**src/rtl/eq_gain_ctrl_if.sv**
```systemverilog
`default_nettype none
// ---------------------------------------------------------------------------
// Module   : eq_gain_ctrl_if
// Function : valid/ready gain-update channel from the equaliser UI controller
//            to the DSP gain port. master = controller, slave = DSP.
// Revision : 1.0  initial release
// ---------------------------------------------------------------------------
interface eq_gain_ctrl_if #(
  parameter int BAND_W = 3,
  parameter int GAIN_W = 16
);
  logic              upd_valid;
  logic [BAND_W-1:0] upd_band;
  logic [GAIN_W-1:0] upd_gain;
  logic              upd_ready;

  modport master (
    output upd_valid,
    output upd_band,
    output upd_gain,
    input  upd_ready
  );

  modport slave (
    input  upd_valid,
    input  upd_band,
    input  upd_gain,
    output upd_ready
  );
endinterface
`default_nettype wire

```
**src/rtl/eq_gain_ctrl.sv**
```systemverilog
`default_nettype none
// ---------------------------------------------------------------------------
// Module   : eq_gain_ctrl
// Function : N-band equaliser user-interface controller. Sequences codec
//            initialisation, flushes all band gains to the DSP, and runs the
//            band-select / gain-set menu from debounced key pulses. Gain
//            changes leave over a single-outstanding valid/ready channel.
// Options  : EQ_LIVE_UPDATE_EN - every effective gain step is sent to the DSP
//            immediately and leaving SET_GAIN sends no commit.
// Revision : 1.0  initial release
// ---------------------------------------------------------------------------
module eq_gain_ctrl #(
  parameter int N_BAND   = 7,
  parameter int GAIN_W   = 16,
  parameter int GAIN_MAX = 12,
  parameter int GAIN_MIN = -11,
  parameter int BAND_W   = $clog2(N_BAND)
) (
  input  wire logic              i_clk,
  input  wire logic              i_rst_n,
  input  wire logic              i_init_done,
  input  wire logic              i_select,
  input  wire logic              i_back,
  input  wire logic              i_up,
  input  wire logic              i_down,
  output logic                   o_init_start,
  output logic [2:0]             o_state,
  output logic [BAND_W-1:0]      o_band,
  output logic [GAIN_W-1:0]      o_gain,
  eq_gain_ctrl_if.master         upd
);

  // Flush counter must be able to hold N_BAND ("all bands loaded").
  localparam int                        C_K_W      = $clog2(N_BAND + 1);
  localparam logic [C_K_W-1:0]          C_K_ALL    = C_K_W'(N_BAND);
  localparam logic [BAND_W-1:0]         C_BAND_TOP = BAND_W'(N_BAND - 1);
  localparam logic signed [GAIN_W-1:0]  C_GAIN_MAX = $signed(GAIN_W'(GAIN_MAX));
  localparam logic signed [GAIN_W-1:0]  C_GAIN_MIN = $signed(GAIN_W'(GAIN_MIN));

  typedef enum logic [2:0] {
    ST_INIT     = 3'd0,
    ST_FLUSH    = 3'd1,
    ST_IDLE     = 3'd2,
    ST_BAND_SEL = 3'd3,
    ST_SET_GAIN = 3'd4
  } state_t;

  state_t                     r_state;
  logic                       r_init_start;
  logic [BAND_W-1:0]          r_band;
  logic signed [GAIN_W-1:0]   r_gain [N_BAND];
  logic [GAIN_W-1:0]          r_gain_out;
  logic [C_K_W-1:0]           r_flush_k;
  logic                       r_upd_valid;
  logic [BAND_W-1:0]          r_upd_band;
  logic [GAIN_W-1:0]          r_upd_gain;

  state_t                     w_state_nxt;
  logic                       w_init_start_nxt;
  logic [BAND_W-1:0]          w_band_nxt;
  logic signed [GAIN_W-1:0]   w_gain_nxt [N_BAND];
  logic [C_K_W-1:0]           w_flush_k_nxt;
  logic                       w_accept;
  logic                       w_slot_free;
  logic                       w_load;
  logic [BAND_W-1:0]          w_load_band;
  logic [GAIN_W-1:0]          w_load_gain;
  logic signed [GAIN_W-1:0]   w_cur_gain;

  // A transfer happens on this edge; the slot is free if nothing is
  // outstanding or the outstanding update leaves on this edge.
  assign w_accept    = r_upd_valid & upd.upd_ready;
  assign w_slot_free = ~r_upd_valid | upd.upd_ready;
  assign w_cur_gain  = r_gain[r_band];

  // Next-state, menu actions and update-payload selection.
  always_comb begin
    w_state_nxt      = r_state;
    w_init_start_nxt = r_init_start;
    w_band_nxt       = r_band;
    w_gain_nxt       = r_gain;
    w_flush_k_nxt    = r_flush_k;
    w_load           = 1'b0;
    w_load_band      = '0;
    w_load_gain      = '0;

    unique case (r_state)
      ST_INIT: begin
        if (i_init_done) begin
          w_state_nxt      = ST_FLUSH;
          w_init_start_nxt = 1'b0;
          w_flush_k_nxt    = '0;
        end
      end

      ST_FLUSH: begin
        // Once every band is loaded, the outstanding update is the last flush
        // entry, so its acceptance finishes the flush.
        if (r_flush_k == C_K_ALL) begin
          if (w_accept) begin
            w_state_nxt = ST_IDLE;
          end
        end else if (w_slot_free) begin
          w_load        = 1'b1;
          w_load_band   = r_flush_k[BAND_W-1:0];
          w_load_gain   = r_gain[r_flush_k[BAND_W-1:0]];
          w_flush_k_nxt = r_flush_k + C_K_W'(1);
        end
      end

      ST_IDLE: begin
        if (i_select) begin
          w_state_nxt = ST_BAND_SEL;
          w_band_nxt  = '0;
        end else if (i_back) begin
          // Reset-all: zero every band and re-send the whole table.
          for (int i = 0; i < N_BAND; i++) begin
            w_gain_nxt[i] = '0;
          end
          w_state_nxt   = ST_FLUSH;
          w_flush_k_nxt = '0;
        end
      end

      ST_BAND_SEL: begin
        if (i_select) begin
          w_state_nxt = ST_SET_GAIN;
        end else if (i_back) begin
          w_state_nxt = ST_IDLE;
          w_band_nxt  = '0;
        end else if (i_up) begin
          if (r_band != C_BAND_TOP) begin
            w_band_nxt = r_band + BAND_W'(1);
          end
        end else if (i_down) begin
          if (r_band != '0) begin
            w_band_nxt = r_band - BAND_W'(1);
          end
        end
      end

      ST_SET_GAIN: begin
        if (i_select || i_back) begin
          // Leaving is held off while an earlier update still waits.
          if (w_slot_free) begin
            w_state_nxt = ST_BAND_SEL;
`ifndef EQ_LIVE_UPDATE_EN
            w_load      = 1'b1;
            w_load_band = r_band;
            w_load_gain = w_cur_gain;
`endif
          end
        end else if (i_up) begin
          if (w_cur_gain < C_GAIN_MAX) begin
`ifdef EQ_LIVE_UPDATE_EN
            if (w_slot_free) begin
              w_gain_nxt[r_band] = w_cur_gain + GAIN_W'(1);
              w_load             = 1'b1;
              w_load_band        = r_band;
              w_load_gain        = w_cur_gain + GAIN_W'(1);
            end
`else
            w_gain_nxt[r_band] = w_cur_gain + GAIN_W'(1);
`endif
          end
        end else if (i_down) begin
          if (w_cur_gain > C_GAIN_MIN) begin
`ifdef EQ_LIVE_UPDATE_EN
            if (w_slot_free) begin
              w_gain_nxt[r_band] = w_cur_gain - GAIN_W'(1);
              w_load             = 1'b1;
              w_load_band        = r_band;
              w_load_gain        = w_cur_gain - GAIN_W'(1);
            end
`else
            w_gain_nxt[r_band] = w_cur_gain - GAIN_W'(1);
`endif
          end
        end
      end

      default: begin
        w_state_nxt = ST_INIT;
      end
    endcase
  end

  // State, gain table, registered display outputs and update channel.
  always_ff @(posedge i_clk or negedge i_rst_n) begin
    if (!i_rst_n) begin
      r_state      <= ST_INIT;
      r_init_start <= 1'b1;
      r_band       <= '0;
      for (int i = 0; i < N_BAND; i++) begin
        r_gain[i] <= '0;
      end
      r_gain_out   <= '0;
      r_flush_k    <= '0;
      r_upd_valid  <= 1'b0;
      r_upd_band   <= '0;
      r_upd_gain   <= '0;
    end else begin
      r_state      <= w_state_nxt;
      r_init_start <= w_init_start_nxt;
      r_band       <= w_band_nxt;
      r_gain       <= w_gain_nxt;
      r_gain_out   <= w_gain_nxt[w_band_nxt];
      r_flush_k    <= w_flush_k_nxt;
      // A new payload may replace one accepted on the same edge.
      if (w_load) begin
        r_upd_valid <= 1'b1;
        r_upd_band  <= w_load_band;
        r_upd_gain  <= w_load_gain;
      end else if (w_accept) begin
        r_upd_valid <= 1'b0;
      end
    end
  end

  assign o_init_start  = r_init_start;
  assign o_state       = r_state;
  assign o_band        = r_band;
  assign o_gain        = r_gain_out;
  assign upd.upd_valid = r_upd_valid;
  assign upd.upd_band  = r_upd_band;
  assign upd.upd_gain  = r_upd_gain;

endmodule
`default_nettype wire

```
**src/flat_wrapper.sv**
```systemverilog
// flat-port wrapper written by rule: the top's interface ports become plain ports
module eq_gain_ctrl_flat 
#(
  parameter int N_BAND   = 7,
  parameter int GAIN_W   = 16,
  parameter int GAIN_MAX = 12,
  parameter int GAIN_MIN = -11,
  parameter int BAND_W   = $clog2(N_BAND)
)
  (i_clk, i_rst_n, i_init_done, i_select, i_back, i_up, i_down, o_init_start, o_state, o_band, o_gain, upd_upd_valid, upd_upd_band, upd_upd_gain, upd_upd_ready);
  eq_gain_ctrl_if #(.BAND_W(BAND_W), .GAIN_W(GAIN_W)) upd_i ();
  input  wire logic i_clk;
  input  wire logic i_rst_n;
  input  wire logic i_init_done;
  input  wire logic i_select;
  input  wire logic i_back;
  input  wire logic i_up;
  input  wire logic i_down;
  output logic o_init_start;
  output logic [2:0] o_state;
  output logic [BAND_W-1:0] o_band;
  output logic [GAIN_W-1:0] o_gain;
  output wire logic [$bits(upd_i.upd_valid)-1:0] upd_upd_valid;
  output wire logic [$bits(upd_i.upd_band)-1:0] upd_upd_band;
  output wire logic [$bits(upd_i.upd_gain)-1:0] upd_upd_gain;
  input wire logic [$bits(upd_i.upd_ready)-1:0] upd_upd_ready;
  assign upd_upd_valid = upd_i.upd_valid;
  assign upd_upd_band = upd_i.upd_band;
  assign upd_upd_gain = upd_i.upd_gain;
  assign upd_i.upd_ready = upd_upd_ready;
  eq_gain_ctrl #(.N_BAND(N_BAND), .GAIN_W(GAIN_W), .GAIN_MAX(GAIN_MAX), .GAIN_MIN(GAIN_MIN), .BAND_W(BAND_W)) u_core (.i_clk(i_clk), .i_rst_n(i_rst_n), .i_init_done(i_init_done), .i_select(i_select), .i_back(i_back), .i_up(i_up), .i_down(i_down), .o_init_start(o_init_start), .o_state(o_state), .o_band(o_band), .o_gain(o_gain), .upd(upd_i));
endmodule
```
**config.mk**
```make
export PLATFORM = ihp-sg13g2
export DESIGN_NAME = eq_gain_ctrl_flat
export DESIGN_NICKNAME = d
export VERILOG_FILES = /design/src/rtl/eq_gain_ctrl_if.sv /design/src/rtl/eq_gain_ctrl.sv /design/src/flat_wrapper.sv
export SDC_FILE = /design/constraint.sdc
export NUM_CORES = 1
export LEC_CHECK = 0
export ABC_AREA = 0
export ABC_CLOCK_PERIOD_IN_PS = 2800
export BUFFER_PORTS_ARGS = -buffer_cell sg13g2_buf_2
export CAP_MARGIN = 40
export CELL_PAD_IN_SITES_DETAIL_PLACEMENT = 0
export CELL_PAD_IN_SITES_GLOBAL_PLACEMENT = 2
export CORE_UTILIZATION = 41
export DETAILED_ROUTE_END_ITERATION = 8
export GPL_ROUTABILITY_DRIVEN = 0
export PLACE_DENSITY_LB_ADDON = 0.12
export SLEW_MARGIN = 20
export SYNTH_ARGS = -nofsm -noshare
export SYNTH_HDL_FRONTEND = slang
export SYNTH_SLANG_ARGS = --single-unit
```
**constraint.sdc**
```tcl
create_clock -name i_clk -period 2.8 [get_ports i_clk]
set_clock_uncertainty 0.15 [all_clocks]
set_input_delay 0.28 -clock i_clk [delete_from_list [all_inputs] [get_ports i_clk]]
set_output_delay 0.28 -clock i_clk [all_outputs]
set_load 0.1 [all_outputs]
```
==> results.md, run 1 <==
* Outcome: complete, but fails checks
* Violated checks: max-fanout violations, negative setup slack
* WL final at about 110 mm
* Via count at between 15,000 and 20,000
* Top_reg_cell synth: dfrbpq_1
* Worst hold start: i_back
* Die width at around 290 µm
* CTS tree: done
* Worst EP required at about 2900 ps
* Mapped Area at approximately 26,000 µm²
* Final min period at 3010 ps
* Nets at 2,513
* H-Tree Depth at 5
* Reg clk slew, reported paths at 30 ps
* Final hold viol count at 0
* Core area at between 60,000 and 70,000 µm²
* P per Cell Area at 466 nW/µm²
* Yosys reg bits at roughly 160
* Commonest non-fill, non-tap cell in the layout: buf_1
* Antenna Violating Nets Remaining at 0
* Number of clock sinks at 158
* Inserted tap cell count at 0
* Final core utilization at roughly half
* Worst r2r path cells at 17
* R2r setup slk at -210 ps
* Synth Warn # at 1
* Global-route wire length before repair at 149 mm
* Worst-path cell chain: buf_8 -> buf_1 -> nor2b_2 -> nand3_1 -> buf_4 -> and4_1 -> nand4_1 -> buf_2 -> or4_1 -> buf_2 -> or3_1 -> xnor2_1 -> o21ai_1 -> a21oi_1 -> a21o_1 -> mux2_1 -> mux4_1
* Final Instance Area at between 30,000 and 40,000 µm²
* Critical Path AT at between 3000 and 4000 ps
* Crit end category: flip-flop
* FMAX at 332 MHz
* Initial core utilization at a little over two fifths
* Rows at 66
* Largest net degree at the start of global routing at 17
* NetSw at 6.32 mW
* Max-fanout violation count at 1
* Initial antenna violation count at 0
* Mean post-synth cell area at ~13 µm²
* Area Growth Syn to Fin at 23.7%
* Peak VDD IR at 11.9 mV
* DRC viols at 0
* HP Class: primary input to flip-flop
* R2R Path Start: u_core.o_band[1]
* Int Pwr at 8.82 mW
* IO Count at 51
* Pwr Total at 15.1 mW
* Root buf cell: buf_8
* Crit-path slowest cell: o21ai_1
* Commonest cells after routing, fill and taps aside: buf_1, o21ai_1, nand2_1, dfrbpq_1, buf_2
* Crit Reg-Reg Endpoint: u_core.o_gain[13]
* Setup WS post-layout at -209 ps
* Rel. slew slack at 76.1%
* WL/cell at about 43 µm
* Max-Cap Viols at 0
* Detailed-route vias per instance at around 7.3
* Leakage at a little over 2000 nW
* Unique masters post-synth at 38
* Setup Viol. Count Final at 12
* Slew Viols, Final at 0
* Sequential share of power at around 28%
* Critical path's largest stage delay at about 290 ps
* HPWL Detailed at roughly 87 mm
* Clock share of power at 16.9%
* GRT Util Overall at around 17%
* Hold path endpoint: u_core.o_state[1]
* Critical path class: flip-flop to flip-flop
* Startpoint types: flip-flop
* Input/output buffers at 50
* Skew-Pair Late Insertion Delay at between 300 and 400 ps
* Chip height at around 290 µm
* Cts bufs inserted at between 40 and 50
* Mapped Cells at roughly 2,000
* Number of global-route vias before repair at 17,213
* Pre-antenna DRT Iters at 5
* Unrepaired setup endpoints after global routing: yes
* Syn_nets at 2,000
* Most common cell on crit path: buf_2
* Longest Clk Path Bufs at 3
* Die area at approximately 83,000 µm²
* Worst hold stages at 5
* GRT overflow at 0
* Initial drt markers at about 2,000
* Fraction of layout cells with a size suffix above 1 at 15.8%
* Sequential share of the synthesized area at 29.5%
* Worst-path fanout max at 7
* Worst hold margin at 89.4 ps
* Area of placed instances at roughly 30,000 µm²
* Switching Fraction at between 40% and 50%
* Slew @ Worst Pin at about 600 ps
* Comb power frac at between 50% and 60%
* Ant diodes at 0
* Period utilization at 107%
-- layer usage --
layer | GRT usage [%] | routed length, µm | vias up
Metal4 | 1.55 | 10000 | 81
Metal2 | 35.9 | 44900 | 8877
Metal3 | 29.2 | 52800 | 1205
Metal5 | 0.279 | 1140 | -
Metal1 | - | - | 8207
-- sequential cells by signal (all words and copies together) (netlist names) --
name,cells
u_core.upd.upd_band,3
u_core.upd.upd_gain,16
u_core.upd.upd_valid,1
u_core.o_gain,16
u_core.o_state,3
u_core.r_gain,112
u_core.o_band,3
u_core.r_flush_k,3
u_core.o_init_start,1
-- cell families (layout without fill, tap and decap cells) --
logic type | count (synthesis) | count (layout) | share of synthesized area (%)
AO/OA/AOI/OAI | 606 | 606 | 23.7
XOR/XNOR | 28 | 28 | 1.55
buffers and inverters | 358 | 873 | 11.7
flip-flops | 158 | 158 | 29.5
multiplexers | 101 | 101 | 9.03
AND/OR/NAND/NOR | 741 | 741 | 24.5
-- worst max-delay path: cells and delay by family (launching register included) --
family | cells | cell delay, ps
flip-flops | 1 | 270
AND/OR/NAND/NOR | 6 | 900
buffers and inverters | 5 | 550
AO/OA/AOI/OAI | 3 | 560
XOR/XNOR | 1 | 160
multiplexers | 2 | 300
-- power by group through the flow --
stage                     Clock (mW)  Combinational, mW  Sequential [mW]
after global placement             0               7.10             4.32
after floorplan                    0               3.97             4.72
after detailed placement           0               7.07             4.31
after global routing            2.67               8.62             4.35
after CTS                       2.56               7.43             4.29
final                           2.56               8.27             4.30
-- what timing repair did --
action	CTS	global route
hold buffers	3	1
resized for setup	41	128
setup buffers	32	82
hold endpoints to repair	3	2
setup endpoints to repair	26	45
pin swaps	25	78
-- per-stage QoR --
step / worst slack [ps] / TNS (ps) / std cells
floorplan: 138 / 0 / 1992
global placement: -269 / -3010 / 2339
detailed placement: -299 / -3480 / 2339
CTS: -27.3 / -51.2 / 2426
global route: -201 / -1970 / 2507
finish: -209 / -1020 / 2507
-- synth_stat cells (3+ instances only) --
cell	number	share of area, %
o21ai_1	246	8.5
nand2_1	211	5.8
buf_1	176	4.9
dfrbpq_1	158	29
nor2_1	141	3.9
a21oi_1	135	4.7
a22oi_1	106	4.4
nand3_1	94	3.2
mux2_1	74	5.1
buf_2	68	2.3
inv_1	68	1.4
a221oi_1	64	3.5
and2_1	56	1.9
a21o_1	53	2.6
nand2b_1	43	1.5
nand4_1	42	1.7
nor2b_1	39	1.3
nor3_1	32	1.1
buf_4	28	1.5
mux4_1	27	3.9
xnor2_1	24	1.3
nor4_1	18	0.75
buf_8	15	1.3
or2_1	15	0.52
and3_1	11	0.53
nand3b_1	11	0.53
and4_1	7	0.39
nor3_2	4	0.25
or3_1	4	0.19
or4_1	4	0.22
xor2_1	4	0.22
nor2b_2	3	0.15
nor4_2	3	0.25
-- worst max-delay path by stage --
stage                     cells after the start                end        startpoint
after CTS                                    14  u_core.o_gain[13]  u_core.o_band[1]
after detailed placement                     15   u_core.o_gain[5]  u_core.o_band[0]
after floorplan                              17  u_core.o_gain[13]  u_core.o_band[0]
after global placement                       15   u_core.o_gain[5]  u_core.o_band[0]
final                                        17  u_core.o_gain[13]  u_core.o_band[1]
after global routing                         16  u_core.o_gain[13]  u_core.o_band[1]
-- layout make-up --
type                            count  area, µm²
Fill cell                        3817      30500
Multi-Input combinational cell   1476      15800
Sequential cell                   158       7750
Timing Repair Buffer              750       7070
Clock buffer                       51       1520
Inverter                           70        392
Clock inverter                      2       10.9
(Power assumes the default switching activity.)
==> inputs of run 2 (changes only) <==
--- a/config.mk
+++ b/config.mk
@@ -15,6 +15,7 @@
 export DETAILED_ROUTE_END_ITERATION = 8
 export GPL_ROUTABILITY_DRIVEN = 0
 export PLACE_DENSITY_LB_ADDON = 0.12
+export SKIP_CTS_REPAIR_TIMING = 1
 export SLEW_MARGIN = 20
 export SYNTH_ARGS = -nofsm -noshare
 export SYNTH_HDL_FRONTEND = slang
==> run 2 against run 1 <==
The flow still finishes with violations (max-fanout violations, negative setup slack). Sequential power about the same. Highest routed layer unchanged. Sequential share of layout area increased by 0.60 points. Die area unchanged. Global-route usage decreased by 0.089 points. Flip-flop and latch count unchanged. Final cell count decreased by 1.8%. Utilization decreased by 1.3 points. Largest cell class unchanged. Hold slack improved by 0.52 ps. Final area decreased by 2.5%. Wire length decreased by 0.62%. Via count decreased by 0.64%.
==> results.md, run 2 (synthesis gave the netlist of run 1 again) <==
* Crit end category: flip-flop
* Number of global-route vias before repair at 17,043 (-0.99%)
* Area of placed instances at 29,200 µm² (unchanged)
* Most flops, register: u_core.r_gain
* GRT Util Overall at 16.5% (-0.089 points)
* Period utilization at 107% (-0.84 points)
* HP Class: primary input to flip-flop
* Area Growth Syn to Fin at 20.6%
* Final hold viol count at 0 (unchanged)
* Skew-Pair Late Insertion Delay at 390 ps (about the same)
* Ant diodes at 0 (unchanged)
* Slew Viols, Final at 0 (unchanged)
* Startpoint types: flip-flop
* Fraction of layout cells with a size suffix above 1 at 14.2% (-1.6 points)
* Crit-path slowest cell: or4_1
* Final min period at 2990 ps (-23.4 ps)
* Root buf cell: buf_8
* WL/cell at 43.9 µm (+1.2%)
* Setup_tns at -1620 ps (-597 ps)
* Rel. slew slack at 77.7% (+1.5 points)
* Nets at 2,469 (-1.8%)
* Register Area at 7750 µm² (unchanged)
* Via count at 18,253 (-0.64%)
* CTS tree: done
* Commonest cells after routing, fill and taps aside: buf_1, o21ai_1, nand2_1, buf_2, dfrbpq_1
* P per Cell Area at 466 nW/µm² (about the same)
* Detailed-route vias per instance at 7.41 (+1.1%)
* Number of clock sinks at 158 (unchanged)
* Die width at 288 µm (unchanged)
* Placed Cells at 2,339 (unchanged)
* DRC viols at 0 (unchanged)
* Reg clk slew, reported paths at 40 ps (about the same)
* Final core utilization at 50.3% (-1.3 points)
* Pre-antenna DRT Iters at 5 (unchanged)
* Violated checks: max-fanout violations, negative setup slack
* Worst hold margin at 89.9 ps (+0.522 ps)
* H-Tree Depth at 5 (unchanged)
* Worst-path fanout max at 7 (unchanged)
* Critical path's largest stage delay at 280 ps (about the same)
* Cts bufs inserted at 49 (unchanged)
* Die area at 83,000 µm² (unchanged)
* Initial core utilization at 41.7% (unchanged)
* Worst-path cell chain: buf_8 -> buf_2 -> and2_1 -> a22oi_1 -> nand4_1 -> buf_4 -> or3_1 -> or4_1 -> buf_2 -> or3_1 -> xnor2_1 -> o21ai_1 -> a21oi_1 -> a21o_1 -> mux2_1 -> mux4_1
* Initial drt markers at 1,883 (-7.2%)
* Pwr Total at 14.8 mW (-2.4%)
* Longest Clk Path Bufs at 3 (unchanged)
* Max-Cap Viols at 0 (unchanged)
* Max reg flops at 112 (unchanged)
* Commonest non-fill, non-tap cell in the layout: buf_1
* GRT overflow at 0 (unchanged)
* IO Count at 51 (unchanged)
* FMAX at 335 MHz (+0.78%)
* Setup Viol. Count Final at 15 (+3)
* Filler instances at 3,885 (+1.8%)
* Post-Layout Cell Count at 2,463 (-1.8%)
* Slew @ Worst Pin at 560 ps (-38.0 ps)
* Critical path class: flip-flop to flip-flop
* Outcome: complete, but fails checks
* Global-route wire length before repair at 149 mm (-0.66%)
* Initial antenna violation count at 0 (unchanged)
* Rows at 66 (unchanged)
* Final Instance Area at 31,700 µm² (-2.5%)
* Input/output buffers at 50 (unchanged)
* Unrepaired setup endpoints after global routing: yes
* Dpl ws at -299 ps (unchanged)
* WL final at 108 mm (-0.62%)
* Largest net degree at the start of global routing at 17 (unchanged)
* Max-fanout violation count at 1 (unchanged)
* Chip height at 288 µm (unchanged)
* Peak VDD IR at 14.8 mV (+24%)
* Critical Path AT at 3110 ps (-20 ps)
* Leakage at 2110 nW (+1.5%)
* HPWL Detailed at 86.9 mm (unchanged)
* Worst EP required at 2920 ps (about the same)
* Antenna Violating Nets Remaining at 0 (unchanged)
* Inserted tap cell count at 0 (unchanged)
* Core area at 63,000 µm² (unchanged)
* Area of the multi-input gates at 15,600 µm² (-0.75%)
* Setup WS post-layout at -185 ps (+23.4 ps)
## run 2: cell count changes in the layout (fill, tap and decap cells not counted), moves of 3 or more
cell	change
buf_8	-17
nand2b_1	+4
nand2b_2	-4
buf_1	-21
buf_4	-7
nor2_1	+4
and2_2	-3
a21oi_1	+8
a21oi_2	-8
nor2_2	-4
and2_1	+3
## run 2: final cells by class
| type | instances | share of cell area [%] |
|---|---|---|
| multi-input combinational | 1476 | 49.4 |
| clock buffer | 51 | 4.79 |
| timing repair buffer | 706 | 20.1 |
| sequential | 158 | 24.4 |
| inverter | 70 | 1.22 |
| clock inverter | 2 | 0.0343 |
## run 2: worst paths after layout
kind	slack (ps)	endpoint	cells past startpoint	start
worst max-delay path	-190	u_core.o_gain[13]	16	u_core.o_band[0]
min in group asynchronous	380	u_core.r_gain[70]	2	i_rst_n
worst min-delay path	90	u_core.o_state[1]	5	i_back
worst min register to register	130	u_core.o_init_start	1	u_core.o_init_start
max in group asynchronous	1370	u_core.r_gain[26]	5	i_rst_n
worst max register to register	-190	u_core.o_gain[13]	16	u_core.o_band[0]
## run 2: worst max-delay path, delay by kind of cell, from the launching register on
kind | cells | cell delay, ps
and+or+nand+nor | 5 | 940
AOI/OAI and AO/OA | 4 | 640
buffers and inverters | 4 | 460
muxes | 2 | 300
DFF | 1 | 200
xor gates and xnor gates | 1 | 170
## run 2: report_power, final
part,total [mW],internal (mW),switching (mW)
sequential,4.30,3.91,0.388
combinational,7.91,2.93,4.98
clock,2.56,1.71,0.853
## run 2: per-layer routing
| metal | global-route usage [%] | wire length [µm] | up-vias |
|---|---|---|---|
| Metal1 | - | - | 8123 |
| Metal2 | 35.9 | 44400 | 8813 |
| Metal3 | 29.2 | 52900 | 1240 |
| Metal4 | 1.32 | 10000 | 77 |
| Metal5 | 0.221 | 854 | - |
